--- src/rtl/rv32i_types.sv ---
// Shared RV32I types for the load/store queue: entry layout, sequencer states
// and the load/store funct3 encodings.
package rv32i_types;

    // Entry tag fields are sized for the largest ROB / preg file we build;
    // the scheduler zero-extends on write and slices on read.
    localparam int LSQ_ROB_ID_MAX = 8;
    localparam int LSQ_PREG_MAX   = 8;

    localparam logic [2:0] load_f3_lb  = 3'b000;
    localparam logic [2:0] load_f3_lh  = 3'b001;
    localparam logic [2:0] load_f3_lw  = 3'b010;
    localparam logic [2:0] load_f3_lbu = 3'b100;
    localparam logic [2:0] load_f3_lhu = 3'b101;

    localparam logic [2:0] store_f3_sb = 3'b000;
    localparam logic [2:0] store_f3_sh = 3'b001;
    localparam logic [2:0] store_f3_sw = 3'b010;

    typedef struct packed {
        logic                      valid;
        logic                      is_store;
        logic [2:0]                funct3;
        logic [LSQ_ROB_ID_MAX-1:0] rob_id;
        logic [LSQ_PREG_MAX-1:0]   pd;
        logic                      addr_rdy;
        logic [31:0]               addr;
        logic [3:0]                mask;
        logic [31:0]               wdata;
    } lsq_entry_t;

    typedef enum logic [1:0] {
        IDLE  = 2'd0,
        WAIT  = 2'd1,
        DRAIN = 2'd2
    } lsq_state_t;

endpackage

--- src/rtl/lsq_mem_scheduler_load_data_align.sv ---
// Load result alignment: shifts the memory word down to the addressed byte
// lane and sign/zero extends according to the load funct3.
module load_data_align
    import rv32i_types::*;
(
    input  logic [31:0] rdata,
    input  logic [2:0]  funct3,
    input  logic [1:0]  offset,
    output logic [31:0] data
);

    logic [31:0] shifted;

    always_comb begin
        shifted = rdata >> {offset, 3'b000};
        case (funct3)
            load_f3_lb:  data = {{24{shifted[7]}}, shifted[7:0]};
            load_f3_lbu: data = {24'd0, shifted[7:0]};
            load_f3_lh:  data = {{16{shifted[15]}}, shifted[15:0]};
            load_f3_lhu: data = {16'd0, shifted[15:0]};
            default:     data = shifted;
        endcase
    end

endmodule

--- src/rtl/lsq_mem_scheduler.sv ---
// In-order load/store queue with a single-outstanding data-memory sequencer.
// Stores issue only once they reach the ROB head; loads issue as soon as ready.
module lsq_mem_scheduler
    import rv32i_types::*;
#(
    parameter int NSIZE     = 8,
    parameter int ROB_DEPTH = 16,
    parameter int PREG_BITS = 6
) (
    input  logic                         clk,
    input  logic                         rst,
    input  logic                         flush,
    input  logic                         alloc_valid,
    input  logic                         alloc_is_store,
    input  logic [2:0]                   alloc_funct3,
    input  logic [$clog2(ROB_DEPTH)-1:0] alloc_rob_id,
    input  logic [PREG_BITS-1:0]         alloc_pd,
    output logic                         alloc_ready,
    output logic [$clog2(NSIZE)-1:0]     alloc_lsq_id,
    input  logic                         calc_valid,
    input  logic [$clog2(NSIZE)-1:0]     calc_lsq_id,
    input  logic [31:0]                  calc_addr,
    input  logic [3:0]                   calc_mask,
    input  logic [31:0]                  calc_wdata,
    input  logic                         rob_head_valid,
    input  logic [$clog2(ROB_DEPTH)-1:0] rob_head_id,
    output logic [31:0]                  dmem_addr,
    output logic [3:0]                   dmem_rmask,
    output logic [3:0]                   dmem_wmask,
    output logic [31:0]                  dmem_wdata,
    input  logic [31:0]                  dmem_rdata,
    input  logic                         dmem_resp,
    output logic                         ld_valid,
    output logic [$clog2(ROB_DEPTH)-1:0] ld_rob_id,
    output logic [PREG_BITS-1:0]         ld_pd,
    output logic [31:0]                  ld_data,
    output logic                         st_done_valid,
    output logic [$clog2(ROB_DEPTH)-1:0] st_done_rob_id
);

    localparam int NSIZE_BITS = $clog2(NSIZE);
    localparam int ROB_BITS   = $clog2(ROB_DEPTH);

    logic [NSIZE_BITS:0]     head_reg, tail_reg;
    logic [NSIZE_BITS-1:0]   head_idx, tail_idx;
    lsq_entry_t [NSIZE-1:0]  entries;
    logic [NSIZE-1:0]        entry_valid;
    lsq_entry_t              head_entry;
    lsq_state_t              state_reg, state_next;

    logic full, alloc_go, head_can_issue, issue_go, resp_go;

    logic [31:0]             req_addr_reg, req_wdata_reg;
    logic [3:0]              req_rmask_reg, req_wmask_reg;
    logic                    cpl_is_store_reg;
    logic [2:0]              cpl_funct3_reg;
    logic [1:0]              cpl_offset_reg;
    logic [ROB_BITS-1:0]     cpl_rob_reg;
    logic [PREG_BITS-1:0]    cpl_pd_reg;
    logic [31:0]             aligned_data;

    logic                    ld_valid_reg, st_done_valid_reg;
    logic [ROB_BITS-1:0]     ld_rob_id_reg, st_done_rob_id_reg;
    logic [PREG_BITS-1:0]    ld_pd_reg;
    logic [31:0]             ld_data_reg;
    logic                    unused_tag_bits;

    assign head_idx   = head_reg[NSIZE_BITS-1:0];
    assign tail_idx   = tail_reg[NSIZE_BITS-1:0];
    assign head_entry = entries[head_idx];

    assign full         = (head_idx == tail_idx) && (head_reg[NSIZE_BITS] != tail_reg[NSIZE_BITS]);
    assign alloc_ready  = !rst && !full;
    assign alloc_lsq_id = tail_idx;
    assign alloc_go     = alloc_valid && alloc_ready && !flush;

    assign head_can_issue = head_entry.valid && head_entry.addr_rdy &&
                            (!head_entry.is_store ||
                             (rob_head_valid && rob_head_id == head_entry.rob_id[ROB_BITS-1:0]));

    // A response only retires the head when no flush has discarded the queue.
    assign resp_go = (state_reg == WAIT) && dmem_resp && !flush;

    assign unused_tag_bits = ^{head_entry.rob_id, head_entry.pd};

    always_comb begin
        state_next = state_reg;
        issue_go   = 1'b0;
        case (state_reg)
            IDLE: begin
                if (!flush && head_can_issue) begin
                    issue_go   = 1'b1;
                    state_next = WAIT;
                end
            end
            WAIT: begin
                if (dmem_resp)
                    state_next = IDLE;
                else if (flush)
                    state_next = DRAIN;
            end
            DRAIN: begin
                if (dmem_resp)
                    state_next = IDLE;
            end
            default: state_next = IDLE;
        endcase
    end

    always_ff @(posedge clk) begin
        if (rst)
            state_reg <= IDLE;
        else
            state_reg <= state_next;
    end

    always_ff @(posedge clk) begin
        if (rst || flush) begin
            head_reg <= '0;
            tail_reg <= '0;
        end else begin
            if (alloc_go)
                tail_reg <= tail_reg + 1'b1;
            if (resp_go)
                head_reg <= head_reg + 1'b1;
        end
    end

    genvar gi;
    generate
        for (gi = 0; gi < NSIZE; gi++) begin : g_entry
            lsq_entry_t entry_reg;

            always_ff @(posedge clk) begin
                if (rst || flush) begin
                    entry_reg.valid    <= 1'b0;
                    entry_reg.addr_rdy <= 1'b0;
                end else begin
                    if (resp_go && head_idx == NSIZE_BITS'(gi))
                        entry_reg.valid <= 1'b0;
                    if (alloc_go && tail_idx == NSIZE_BITS'(gi)) begin
                        entry_reg.valid    <= 1'b1;
                        entry_reg.is_store <= alloc_is_store;
                        entry_reg.funct3   <= alloc_funct3;
                        entry_reg.rob_id   <= LSQ_ROB_ID_MAX'(alloc_rob_id);
                        entry_reg.pd       <= LSQ_PREG_MAX'(alloc_pd);
                        entry_reg.addr_rdy <= 1'b0;
                    end else if (calc_valid && calc_lsq_id == NSIZE_BITS'(gi) && entry_reg.valid) begin
                        entry_reg.addr_rdy <= 1'b1;
                        entry_reg.addr     <= calc_addr;
                        entry_reg.mask     <= calc_mask;
                        entry_reg.wdata    <= calc_wdata;
                    end
                end
            end

            assign entries[gi]     = entry_reg;
            assign entry_valid[gi] = entry_reg.valid;
        end
    endgenerate

    // The request and the completion context are captured at issue so a flush
    // that clears the queue cannot disturb an access already in flight.
    always_ff @(posedge clk) begin
        if (rst) begin
            req_rmask_reg <= 4'd0;
            req_wmask_reg <= 4'd0;
        end else if (issue_go) begin
            req_addr_reg     <= {head_entry.addr[31:2], 2'b00};
            req_rmask_reg    <= head_entry.is_store ? 4'd0 : head_entry.mask;
            req_wmask_reg    <= head_entry.is_store ? head_entry.mask : 4'd0;
            req_wdata_reg    <= head_entry.wdata;
            cpl_is_store_reg <= head_entry.is_store;
            cpl_funct3_reg   <= head_entry.funct3;
            cpl_offset_reg   <= head_entry.addr[1:0];
            cpl_rob_reg      <= head_entry.rob_id[ROB_BITS-1:0];
            cpl_pd_reg       <= head_entry.pd[PREG_BITS-1:0];
        end else if (state_reg != IDLE && dmem_resp) begin
            req_rmask_reg <= 4'd0;
            req_wmask_reg <= 4'd0;
        end
    end

    load_data_align u_align (
        .rdata  (dmem_rdata),
        .funct3 (cpl_funct3_reg),
        .offset (cpl_offset_reg),
        .data   (aligned_data)
    );

    always_ff @(posedge clk) begin
        if (rst) begin
            ld_valid_reg      <= 1'b0;
            st_done_valid_reg <= 1'b0;
        end else begin
            ld_valid_reg      <= resp_go && !cpl_is_store_reg;
            st_done_valid_reg <= resp_go && cpl_is_store_reg;
            if (resp_go) begin
                ld_rob_id_reg      <= cpl_rob_reg;
                ld_pd_reg          <= cpl_pd_reg;
                ld_data_reg        <= aligned_data;
                st_done_rob_id_reg <= cpl_rob_reg;
            end
        end
    end

    assign dmem_addr      = req_addr_reg;
    assign dmem_rmask     = req_rmask_reg;
    assign dmem_wmask     = req_wmask_reg;
    assign dmem_wdata     = req_wdata_reg;
    assign ld_valid       = ld_valid_reg;
    assign ld_rob_id      = ld_rob_id_reg;
    assign ld_pd          = ld_pd_reg;
    assign ld_data        = ld_data_reg;
    assign st_done_valid  = st_done_valid_reg;
    assign st_done_rob_id = st_done_rob_id_reg;

    a_calc_target_valid: assert property (@(posedge clk) disable iff (rst || flush)
        calc_valid |-> entry_valid[calc_lsq_id]);

endmodule
--- config.mk ---
export PLATFORM = asap7
export DESIGN_NAME = lsq_mem_scheduler
export DESIGN_NICKNAME = d
export VERILOG_FILES = /design/src/rtl/rv32i_types.sv /design/src/rtl/lsq_mem_scheduler_load_data_align.sv /design/src/rtl/lsq_mem_scheduler.sv
export SDC_FILE = /design/constraint.sdc
export NUM_CORES = 1
export LEC_CHECK = 0
export BUFFER_PORTS_ARGS = -buffer_cell BUFx2_ASAP7_75t_R
export CELL_PAD_IN_SITES_DETAIL_PLACEMENT = 0
export CELL_PAD_IN_SITES_GLOBAL_PLACEMENT = 1
export CORE_MARGIN = 0.5
export CORE_UTILIZATION = 49
export CORNER = TC
export DETAILED_ROUTE_END_ITERATION = 10
export PLACE_DENSITY = 0.93
export SLEW_MARGIN = 10
export SYNTH_ARGS = -nofsm -noshare
export SYNTH_HDL_FRONTEND = slang
export SYNTH_SLANG_ARGS = --single-unit
--- constraint.sdc ---
# times in ps, capacitances in fF
create_clock -name clk -period 430 [get_ports clk]
set_input_delay 86 -clock clk [delete_from_list [all_inputs] [get_ports clk]]
set_output_delay 86 -clock clk [all_outputs]
set_load 1 [all_outputs]
==> out/results.md, run 1 <==
## Yosys
* 812 — Seq cells post-synth
* 1 — Syn. warnings
* 46.6% — Seq/Total Area, Yosys
* 508 um^2 — combined area of all synthesized cells
* 39 — count of different cell masters after synthesis
* 46.6% — top cell type's share of synthesized area
* 3,784 — count of mapped cells out of synthesis
* 0.134 um^2 — Mapped Avg Cell Area
* DFFHQNx1 — cell taking the most area after synthesis
* DFFHQNx1 (47%), AO21x1 (15%), NOR2x1 (9.5%) — largest cells by area after synthesis

## Hold path
* input port to flop — Worst Hold Class
* dmem_resp — HP Start

## Die
* 119 — Cell Rows
* 0.00110 mm^2 — die area
* 33.2 um — die height
* 252 — io pins
* 49.2% — initial cell density of the core
* 0.00103 mm^2 — core region area
* 33.2 um — Die Width

## Power and ir drop
* 3.90 mV — IR Drop Worst-Case VDD
* 7770 mW/mm^2 — Power Density
* 576 nW — Pleak

## STA
* 11 — final setup violation count
* true — unrepaired setup endpoints after global routing
* 252 ps — slew of the pin with the lowest slew margin
* 21.2% — worst slew margin relative to its limit
* -12.7 ps — setup tns final
* 0 — count of endpoints failing hold in the final timing report
* 101% — post-route fraction of the period consumed by the critical path
* 6.28 ps — Fin Hold WS
* 0 — final count of pins violating max slew
* 2310 MHz — achievable frequency
* 14.0 ps — Layout Skew
* -2.99 ps — final worst slack
* 433 ps — Final Critical Period

## Clocking
* 3 — maximum clock insertion buffer count
* 2 — CTS H-tree depth
* 0 — Resized Gates After CTS
* 43 — number of buffers inserted during clock tree synthesis
* BUFx8 — clock tree root driver cell
* 0 — number of hold-repair buffers added at the cts stage
* 0 — number of setup buffers added after CTS
* 812 — number of clock sinks seen by CTS
* 107 ps — clock insertion delay at the later pin of the skew report
* 19 ps — clock-pin slew on the worst setup and hold paths
* built — CTS tree

## Route
* 8.01 — vias per inst
* 804 — starting DRC count in detailed routing
* 2.54 um — per-cell routed wire length
* 5 — detailed-router iteration count before antenna repair
* 0 — count of unresolved DRC violations after routing
* 33,800 — via total after detailed routing
* 10.7 mm — wire length after detailed routing
* 0 — number of routed nets with antenna violations

## Run status
* finished with violations — result of the run
* negative setup slack — violated checks

## Placed design
* 0.555 — final estimated routing congestion in global placement
* 6.85 mm — Detail Placement HPWL
* 249 — IO Port Bufs

## Job
* 0 — number of violations of the max-capacitance limit

## Global route
* 141 — maximum number of pins on one net before global-route repair
* 16.3 mm — wire length of the first global-routing pass
* 11.3% — global-route usage over all layers
* 0 — sum of overflow across all layers after global routing
* 29,900 — number of global-route vias before repair

## Setup path
* head_reg[1]$_SDFFE_PP0P_ — Critical R2R Launch
* flop to flop — critical path type
* 42 — worst-path fanout max
* 513 ps — data required time of the worst path
* 516 ps — CP Data Arrival Time
* head_reg[1]$_SDFFE_PP0P_ — launch point of the critical path
* flop — Critical Path Start Type
* flop — Worst setup EP type

## Layout
* 4,023 — Final nets
* 7.60% — Layout Area Growth over Synthesis
* AO21x1 — commonest non-fill, non-tap cell in the layout
* 672 — Largest register FFs
* 237 um^2 — total area of sequential cells
* 239 um^2 — area taken by multi-input logic gates
* AO21x1 (846), DFFHQNx1 (809), NOR2x1 (553) — commonest cells after routing, fill and taps aside
* 28.7% — share of post-route cells with drive strength above 1
* 0 — Inserted Diodes
* 4,915 — total of fill cells in the finished design

## path summary, 6_finish.rpt
check                                                 end  slack (ps)  cells after the start
worst max-delay path             dmem_wdata[14]$_DFFE_PP_          -3                     10
worst min-delay path            state_reg[1]$_SDFFE_PP0P_           6                      3
worst max register to register   dmem_wdata[14]$_DFFE_PP_          -3                     10
worst min register to register   dmem_wdata[30]$_DFFE_PP_          52                      1
## where the power goes
group	total [mW]	switching (mW)	leakage (nW)	internal, mW
combinational	0.284	0.129	375	0.155
clock	1.62	0.787	27.4	0.832
sequential	2.34	0.0377	174	2.31
total	4.25	0.953	576	3.29
## worst max-delay path, stage by stage (launching register included)
cell and delay [ps]:
DFFHQNx3 76, BUFx6f 32, AND2x2 24, AO21x1 21, AO32x1 29, AO221x1 43
XNOR2x2 34, OA31x2 37, BUFx12f 29, OR3x1 47, OAI21x1 10
## final cells by class
type                       instances  area share, %
clock buffer                      67           3.10
sequential                       812           43.3
inverter                         171           1.39
clock inverter                    11          0.280
tie                                2         0.0160
timing repair buffer             380           6.56
tap                              298           1.59
multi-input combinational       2485           43.7
## cells by family (layout without fill, tap and decap cells)
group	after synthesis	in the layout	share of synthesized area, %
compound gates	1365	1365	27.5
simple gates	1109	1109	19.2
flops	812	812	46.6
buf+inv	486	629	6.34
xor+xnor	11	11	0.347
other cells	1	2	0.00861
## synth_stat cells
library cell / instances
AND2x2: 245
AND3x1: 21
AND4x1: 5
AND5x1: 1
AO211x2: 1
AO21x1: 846
AO221x1: 2
AO22x1: 11
AO31x2: 1
AO32x1: 1
AOI211x1: 2
AOI21x1: 48
AOI22x1: 8
BUFx2: 250
BUFx3: 47
BUFx4f: 9
BUFx6f: 9
DFFHQNx1: 812
INVx1: 168
INVx2: 3
NAND2x1: 159
NOR2x1: 554
NOR2x2: 1
NOR3x1: 2
OA211x2: 61
OA21x2: 210
OA222x2: 119
OA22x2: 4
OA31x2: 1
OAI21x1: 42
OAI22x1: 8
OR2x2: 5
OR3x1: 103
OR3x2: 2
OR4x1: 10
OR5x1: 1
TIELOx1: 1
XNOR2x2: 6
XOR2x2: 5
## metrics by stage
stage               setup WS (ps)  utilization [%]  instances  power (mW)  area, um^2
floorplan                    33.0                -       3785        2.62         508
global placement             11.6             51.0       4146        2.70         527
detailed placement           10.1             51.0       4146        2.70         527
CTS                          1.92             52.8       4224        4.26         545
global route                -7.53             53.0       4226        4.33         547
finish                      -2.99             53.0       4226        4.25         547
## per-layer routing
metal  vias up  global-route usage (%)  wire, um
M4         188                    2.70      1220
M5           0                    2.08       266
M6           0                       0         0
M7           -                       0         0
M1       13100                       -         -
M2       18500                    28.8      4300
M3        2008                    21.8      4950
(Power assumes the default switching activity.)
==> inputs of run 2 (changes only) <==
--- a/config.mk
+++ b/config.mk
@@ -5,6 +5,7 @@
 export SDC_FILE = /design/constraint.sdc
 export NUM_CORES = 1
 export LEC_CHECK = 0
+export ABC_AREA = 1
 export BUFFER_PORTS_ARGS = -buffer_cell BUFx2_ASAP7_75t_R
 export CELL_PAD_IN_SITES_DETAIL_PLACEMENT = 0
 export CELL_PAD_IN_SITES_GLOBAL_PLACEMENT = 1
==> run 2 against run 1 <==
  * The flow now finishes without violations
  * Sequential power hardly changed
  * Via count up 11%
  * Cell count increased by 13%
  * Total power shrank 1.7%
  * Combinational power fell by 19%
  * Worst hold slack better by 6.2 ps
  * Wire length up 19%
  * Critical endpoint is now entries[369]$_DFFE_PP_
  * Highest routed layer is now M6
==> out/results.md, run 2 <==
## Route
* 7.88 — vias per inst
* 5 — detailed-router iteration count before antenna repair
* 1.80 mm — M4 wire length
* 0 — count of unresolved DRC violations after routing
* 37,600 — via total after detailed routing
* 2.68 um — per-cell routed wire length
* 0 — number of routed nets with antenna violations
* 869 — starting DRC count in detailed routing
* 5.96 mm — M3 wire length
* M6 — highest signal layer in the routed design
* 12.8 mm — wire length after detailed routing
* 4.66 mm — M2 wire length

## Layout
* 0 — Inserted Diodes
* 672 — Largest register FFs
* 5,527 — total of fill cells in the finished design
* 4,773 — non-filler cells, final
* 7.41% — Layout Area Growth over Synthesis
* DFFHQNx1 — commonest non-fill, non-tap cell in the layout
* DFFHQNx1 (811), AO21x1 (778), INVx1 (735) — commonest cells after routing, fill and taps aside
* 19.7% — share of post-route cells with drive strength above 1
* 4,562 — Final nets

## Global route
* 0 — sum of overflow across all layers after global routing
* 134 — maximum number of pins on one net before global-route repair
* 32,800 — number of global-route vias before repair
* 12.9% — global-route usage over all layers
* 18.8 mm — wire length of the first global-routing pass

## Setup path
* 504 ps — CP Data Arrival Time
* flop — Critical Path Start Type
* 67 — worst-path fanout max
* 58 ps — largest stage delay on the critical path
* entries[369]$_DFFE_PP_ — reg2reg end
* head_reg[0]$_SDFFE_PP0P_ — Critical R2R Launch
* BUFx3 -> XOR2x2 -> NOR2x1 -> AND2x2 -> NOR2x2 -> AND3x1 -> AND3x1 -> NOR2x1 -> AND2x4 -> INVx2 -> BUFx12f -> AO21x1 — CP cell instances
* 11 ps — reg-to-reg setup timing slack
* flop to flop — critical path type
* 12 — number of cells traversed by the worst register-to-register path
* flop — Worst setup EP type
* 515 ps — data required time of the worst path
* DFFHQNx1 — standard cell with the maximum stage delay on the critical path

## STA
* 97.4% — post-route fraction of the period consumed by the critical path
* 0 — count of endpoints failing hold in the final timing report
* 239 ps — slew of the pin with the lowest slew margin
* 11.2 ps — final worst slack
* 0 — final setup violation count
* 419 ps — Final Critical Period
* 2390 MHz — achievable frequency
* 25.4% — worst slew margin relative to its limit
* 12.5 ps — Layout Skew
* 0 — final count of pins violating max slew
* 0 ps — setup tns final
* false — unrepaired setup endpoints after global routing

## Yosys
* 44.1% — top cell type's share of synthesized area
* 0.125 um^2 — Mapped Avg Cell Area
* DFFHQNx1 — cell taking the most area after synthesis
* 4,307 — count of mapped cells out of synthesis
* 44.1% — Seq/Total Area, Yosys
* DFFHQNx1 — primary flip-flop cell chosen by synthesis mapping
* 37 — count of different cell masters after synthesis
* 0% — fraction of registers with async set or reset after synthesis
* DFFHQNx1 (812), AO21x1 (778), INVx1 (742) — ranking of synthesized cells by instance count
* 537 um^2 — combined area of all synthesized cells
* DFFHQNx1 (44%), AO21x1 (13%), INVx1 (6.0%) — largest cells by area after synthesis
* 812 — Seq cells post-synth
* DFFHQNx1 — top-count cell post-synth
* 1 — Syn. warnings

## Power and ir drop
* 4.18 mW — Design Power
* 3.44 mV — IR Drop Worst-Case VDD
* 595 nW — Pleak
* 7240 mW/mm^2 — Power Density

## Die
* 49.3% — initial cell density of the core
* 122 — Cell Rows
* 34.1 um — die height
* 0.00109 mm^2 — core region area
* 0.00116 mm^2 — die area
* 252 — io pins
* 34.1 um — Die Width

## Placed design
* 249 — IO Port Bufs
* 0.560 — final estimated routing congestion in global placement
* -0.823 ps — worst slack, placed
* 7.70 mm — Detail Placement HPWL
* 4,685 — cell total after placement

## Clocking
* 105 ps — clock insertion delay at the later pin of the skew report
* BUFx8 — clock tree root driver cell
* built — CTS tree
* 2 — CTS H-tree depth
* 18 ps — clock-pin slew on the worst setup and hold paths
* 3 — maximum clock insertion buffer count
* 44 — number of buffers inserted during clock tree synthesis
* 812 — number of clock sinks seen by CTS

## Run status
* finished, final reports clean — result of the run

## Hold path
* entries[223]$_DFFE_PP_ — Worst Hold End
* calc_addr[7] — HP Start
* input port to flop — Worst Hold Class
* 2 — count of cells along the worst hold path

## Job
* 0 — number of violations of the max-capacitance limit

[run 2: power breakdown]
group          leakage, nW  total, mW  internal, mW  switching, mW
Clock                 27.5       1.63         0.837          0.798
Combinational          390      0.229        0.0948          0.133
Sequential             177       2.31          2.29         0.0220
Total                  595       4.18          3.22          0.953
[run 2: timing repair]
item	in CTS	in global routing
hold buffers	0	0
setup endpoints to repair	57	155
pin swaps	0	1
setup buffers	1	8
resized for setup	0	11
[run 2: cells by family after synthesis]
logic type      after synthesis  synth area share [%]
buf+inv                    1074                  10.7
other cells                   1               0.00814
xor+xnor                      4                 0.119
compound gates             1391                  27.1
simple gates               1025                  17.9
flops                       812                  44.1
[run 2: critical path: cells and delay by family, from the launching register on]
family / cells / cell delay, ps
DFF: 1 / 58
AOI/OAI and AO/OA: 1 / 32
buffers and inverters: 3 / 71
xor gates and xnor gates: 1 / 36
and+or+nand+nor: 7 / 178
[run 2: per-stage QoR]
stage	hold WS, ps	instance area, um^2	utilization, %
CTS	4.67	576	52.9
finish	12.5	577	53.0
global placement	53.4	557	51.2
floorplan	52.0	537	-
detailed placement	53.9	557	51.2
global route	4.29	577	53.0
[run 2: worst max path at each step]
| stage | startpoint | end | slack, ps | cells past startpoint |
|---|---|---|---|---|
| finish | head_reg[0]$_SDFFE_PP0P_ | entries[369]$_DFFE_PP_ | 11 | 12 |
| global route | head_reg[1]$_SDFFE_PP0P_ | dmem_addr[8]$_DFFE_PP_ | 0.8 | 14 |
| CTS | head_reg[0]$_SDFFE_PP0P_ | dmem_wmask[1]$_SDFFE_PP0P_ | 5 | 14 |
| detailed placement | head_reg[0]$_SDFFE_PP0P_ | dmem_addr[8]$_DFFE_PP_ | -0.8 | 13 |
| global placement | head_reg[0]$_SDFFE_PP0P_ | dmem_wdata[9]$_DFFE_PP_ | 5 | 13 |
| floorplan | head_reg[1]$_SDFFE_PP0P_ | dmem_wdata[22]$_DFFE_PP_ | 25 | 12 |
[run 2: layout make-up]
| class | count | area, um^2 | area share [%] |
|---|---|---|---|
| Clock inverter | 11 | 1.69 | 0.293 |
| Tie cell | 2 | 0.0875 | 0.0152 |
| Timing Repair Buffer | 405 | 36.5 | 6.32 |
| Multi-Input combinational cell | 2420 | 243 | 42.1 |
| Sequential cell | 812 | 237 | 41.0 |
| Tap cell | 306 | 8.92 | 1.55 |
| Inverter | 749 | 33.1 | 5.73 |
| Clock buffer | 68 | 17.1 | 2.96 |
[run 2: per-layer routing]
metal  up-vias  track usage [%]
M4         272             3.05
M2       20200             32.0
M3        2767             25.7
M7           -                0
M1       14400                -
M6           0                0
M5           2             2.48
==> inputs of run 3 (changes only) <==
--- a/config.mk
+++ b/config.mk
@@ -9,7 +9,7 @@
 export BUFFER_PORTS_ARGS = -buffer_cell BUFx2_ASAP7_75t_R
 export CELL_PAD_IN_SITES_DETAIL_PLACEMENT = 0
 export CELL_PAD_IN_SITES_GLOBAL_PLACEMENT = 1
-export CORE_MARGIN = 0.5
+export CORE_MARGIN = 0.75
 export CORE_UTILIZATION = 49
 export CORNER = TC
 export DETAILED_ROUTE_END_ITERATION = 10
==> run 3 against run 2 <==
  * Largest cell class unchanged
  * Core utilization barely moved
  * Cell count is 0.13% higher
  * Critical path type unchanged
  * Via count grew 0.80%
  * Combinational power barely moved
  * Sequential share of layout area shrank 0.091 points
  * Clock skew decreased by 0.82 ps
  * Critical endpoint is now dmem_addr[9]$_DFFE_PP_
==> out/results.md, run 3 (same netlist as run 2, synthesis figures left out) <==
## Run status
* finished, final reports clean — result of the run

## Job
* 0 — number of violations of the max-capacitance limit

## Clocking
* 43 — number of buffers inserted during clock tree synthesis
* built — CTS tree
* 812 — number of clock sinks seen by CTS
* 3 — maximum clock insertion buffer count
* 0 — number of hold-repair buffers added at the cts stage
* 20 ps — clock-pin slew on the worst setup and hold paths
* 106 ps — clock insertion delay at the later pin of the skew report
* 2 — CTS H-tree depth
* BUFx8 — clock tree root driver cell

## Power and ir drop
* 0.960 mW — switching power of the nets
* 39.8% — Clock Power Share
* 5.4% — Gate power share
* 7290 mW/mm^2 — Power Density
* 3.80 mV — IR Drop Worst-Case VDD
* 22.8% — proportion of total power due to net switching
* 3.26 mW — internal power consumption
* 54.9% — Flop pwr share
* 598 nW — Pleak

## Global route
* 102 — maximum number of pins on one net before global-route repair
* 12.7% — global-route usage over all layers
* 19.1 mm — wire length of the first global-routing pass
* 33,100 — number of global-route vias before repair
* 0 — sum of overflow across all layers after global routing

## Route
* 1,043 — starting DRC count in detailed routing
* 0 — count of unresolved DRC violations after routing
* 1.74 mm — M4 wire length
* 7.94 — vias per inst
* 0 — number of routed nets with antenna violations
* 4.77 mm — M2 wire length
* 12.9 mm — wire length after detailed routing
* 37,900 — via total after detailed routing
* 5.97 mm — M3 wire length
* 4 — detailed-router iteration count before antenna repair
* 2.70 um — per-cell routed wire length

## STA
* 229 ps — slew of the pin with the lowest slew margin
* 0 — final count of pins violating max slew
* 12.2 ps — Fin Hold WS
* 11.7 ps — Layout Skew
* true — unrepaired setup endpoints after global routing
* 0 — final setup violation count
* 425 ps — Final Critical Period
* 0 ps — setup tns final
* 98.7% — post-route fraction of the period consumed by the critical path
* 2360 MHz — achievable frequency
* 0 — count of endpoints failing hold in the final timing report
* 28.5% — worst slew margin relative to its limit

## Hold path
* input port to flop — Worst Hold Class
* entries[227]$_DFFE_PP_ — Worst Hold End
* 2 — count of cells along the worst hold path
* calc_addr[11] — HP Start

## Placed design
* 0.569 — final estimated routing congestion in global placement
* 249 — IO Port Bufs
* 7.91 mm — Detail Placement HPWL
* 557 um^2 — Placed Instance Area
* 4,686 — cell total after placement

## Layout
* 4,566 — Final nets
* 5,578 — total of fill cells in the finished design
* 578 um^2 — final cell area excluding filler cells
* 672 — Largest register FFs
* 19.8% — share of post-route cells with drive strength above 1
* DFFHQNx1 (811), AO21x1 (778), INVx1 (736) — commonest cells after routing, fill and taps aside
* DFFHQNx1 — commonest non-fill, non-tap cell in the layout
* 53.0% — final standard cell utilization of the core
* 4,779 — non-filler cells, final
* 7.65% — Layout Area Growth over Synthesis
* 0 — Inserted Diodes

## Die
* 0.00109 mm^2 — core region area
* 34.6 um — die height
* 49.3% — initial cell density of the core
* 252 — io pins
* 34.6 um — Die Width
* 0.00120 mm^2 — die area
* 122 — Cell Rows

## Setup path
* head_reg[0]$_SDFFE_PP0P_ — Critical R2R Launch
* 10 — worst-path fanout max
* 15 — number of cells traversed by the worst register-to-register path
* flop — Worst setup EP type
* flop — Critical Path Start Type
* 515 ps — data required time of the worst path
* 510 ps — CP Data Arrival Time
* flop to flop — critical path type
* 5 ps — reg-to-reg setup timing slack
* dmem_addr[9]$_DFFE_PP_ — reg2reg end

## run 3: cell type report
class / count / area (um^2) / share of cell area, %
Sequential cell: 812 / 237 / 41.0
Clock buffer: 70 / 17.8 / 3.07
Tap cell: 306 / 8.92 / 1.54
Timing Repair Buffer: 410 / 37.0 / 6.41
Tie cell: 2 / 0.0875 / 0.0151
Clock inverter: 10 / 1.71 / 0.295
Inverter: 749 / 33.1 / 5.72
Multi-Input combinational cell: 2420 / 243 / 42.0
## run 3: repair_timing
action,in CTS,in global routing
endpoints found under the setup margin,0,86
gates resized for setup,0,10
setup buffers,0,12
## run 3: worst max-delay path, cell delays in order, from the launching register on
cell and delay [ps]:
DFFHQNx1 62, BUFx6f 29, BUFx3 33, NAND2x1 23
AOI21x1 14, OAI21x1 15, NAND2x1 20, NOR2x1 17
NOR2x1 15, NAND2x1 18, OAI21x1 19, NAND3x1 34
BUFx6f 30, BUFx6f 31, NOR3x1 16, NOR2x1 15
## run 3: metal layers
layer | global-route usage, % | part of all wire (%)
M7 | 0 | 0
M6 | 0 | 0
M5 | 2.75 | 3.2
M4 | 2.86 | 13
M3 | 24.8 | 46
M2 | 31.3 | 37
## run 3: worst max-delay path by stage
stage	start	to	slack, ps	cells after the start
CTS	head_reg[0]$_SDFFE_PP0P_	dmem_wdata[7]$_DFFE_PP_	3	15
floorplan	head_reg[1]$_SDFFE_PP0P_	dmem_wdata[22]$_DFFE_PP_	25	12
global placement	head_reg[0]$_SDFFE_PP0P_	dmem_wdata[10]$_DFFE_PP_	13	15
finish	head_reg[0]$_SDFFE_PP0P_	dmem_addr[9]$_DFFE_PP_	5	15
global route	head_reg[0]$_SDFFE_PP0P_	dmem_wdata[9]$_DFFE_PP_	-2	15
detailed placement	head_reg[0]$_SDFFE_PP0P_	dmem_wdata[7]$_DFFE_PP_	5	15
## run 3: through the flow
step                      power, mW  worst slack, ps
after floorplan                2.55             24.6
after global placement         2.62             12.8
after detailed placement       2.62             4.82
after CTS                      4.22             2.73
after global routing           4.29            -2.13
final                          4.22             5.45
## run 3: power groups by stage
stage	Sequential, mW	Combinational (mW)	Clock [mW]
after detailed placement	2.39	0.226	0
after global routing	2.31	0.238	1.74
after floorplan	2.39	0.154	0
final	2.31	0.227	1.68
after global placement	2.39	0.225	0
after CTS	2.32	0.227	1.68
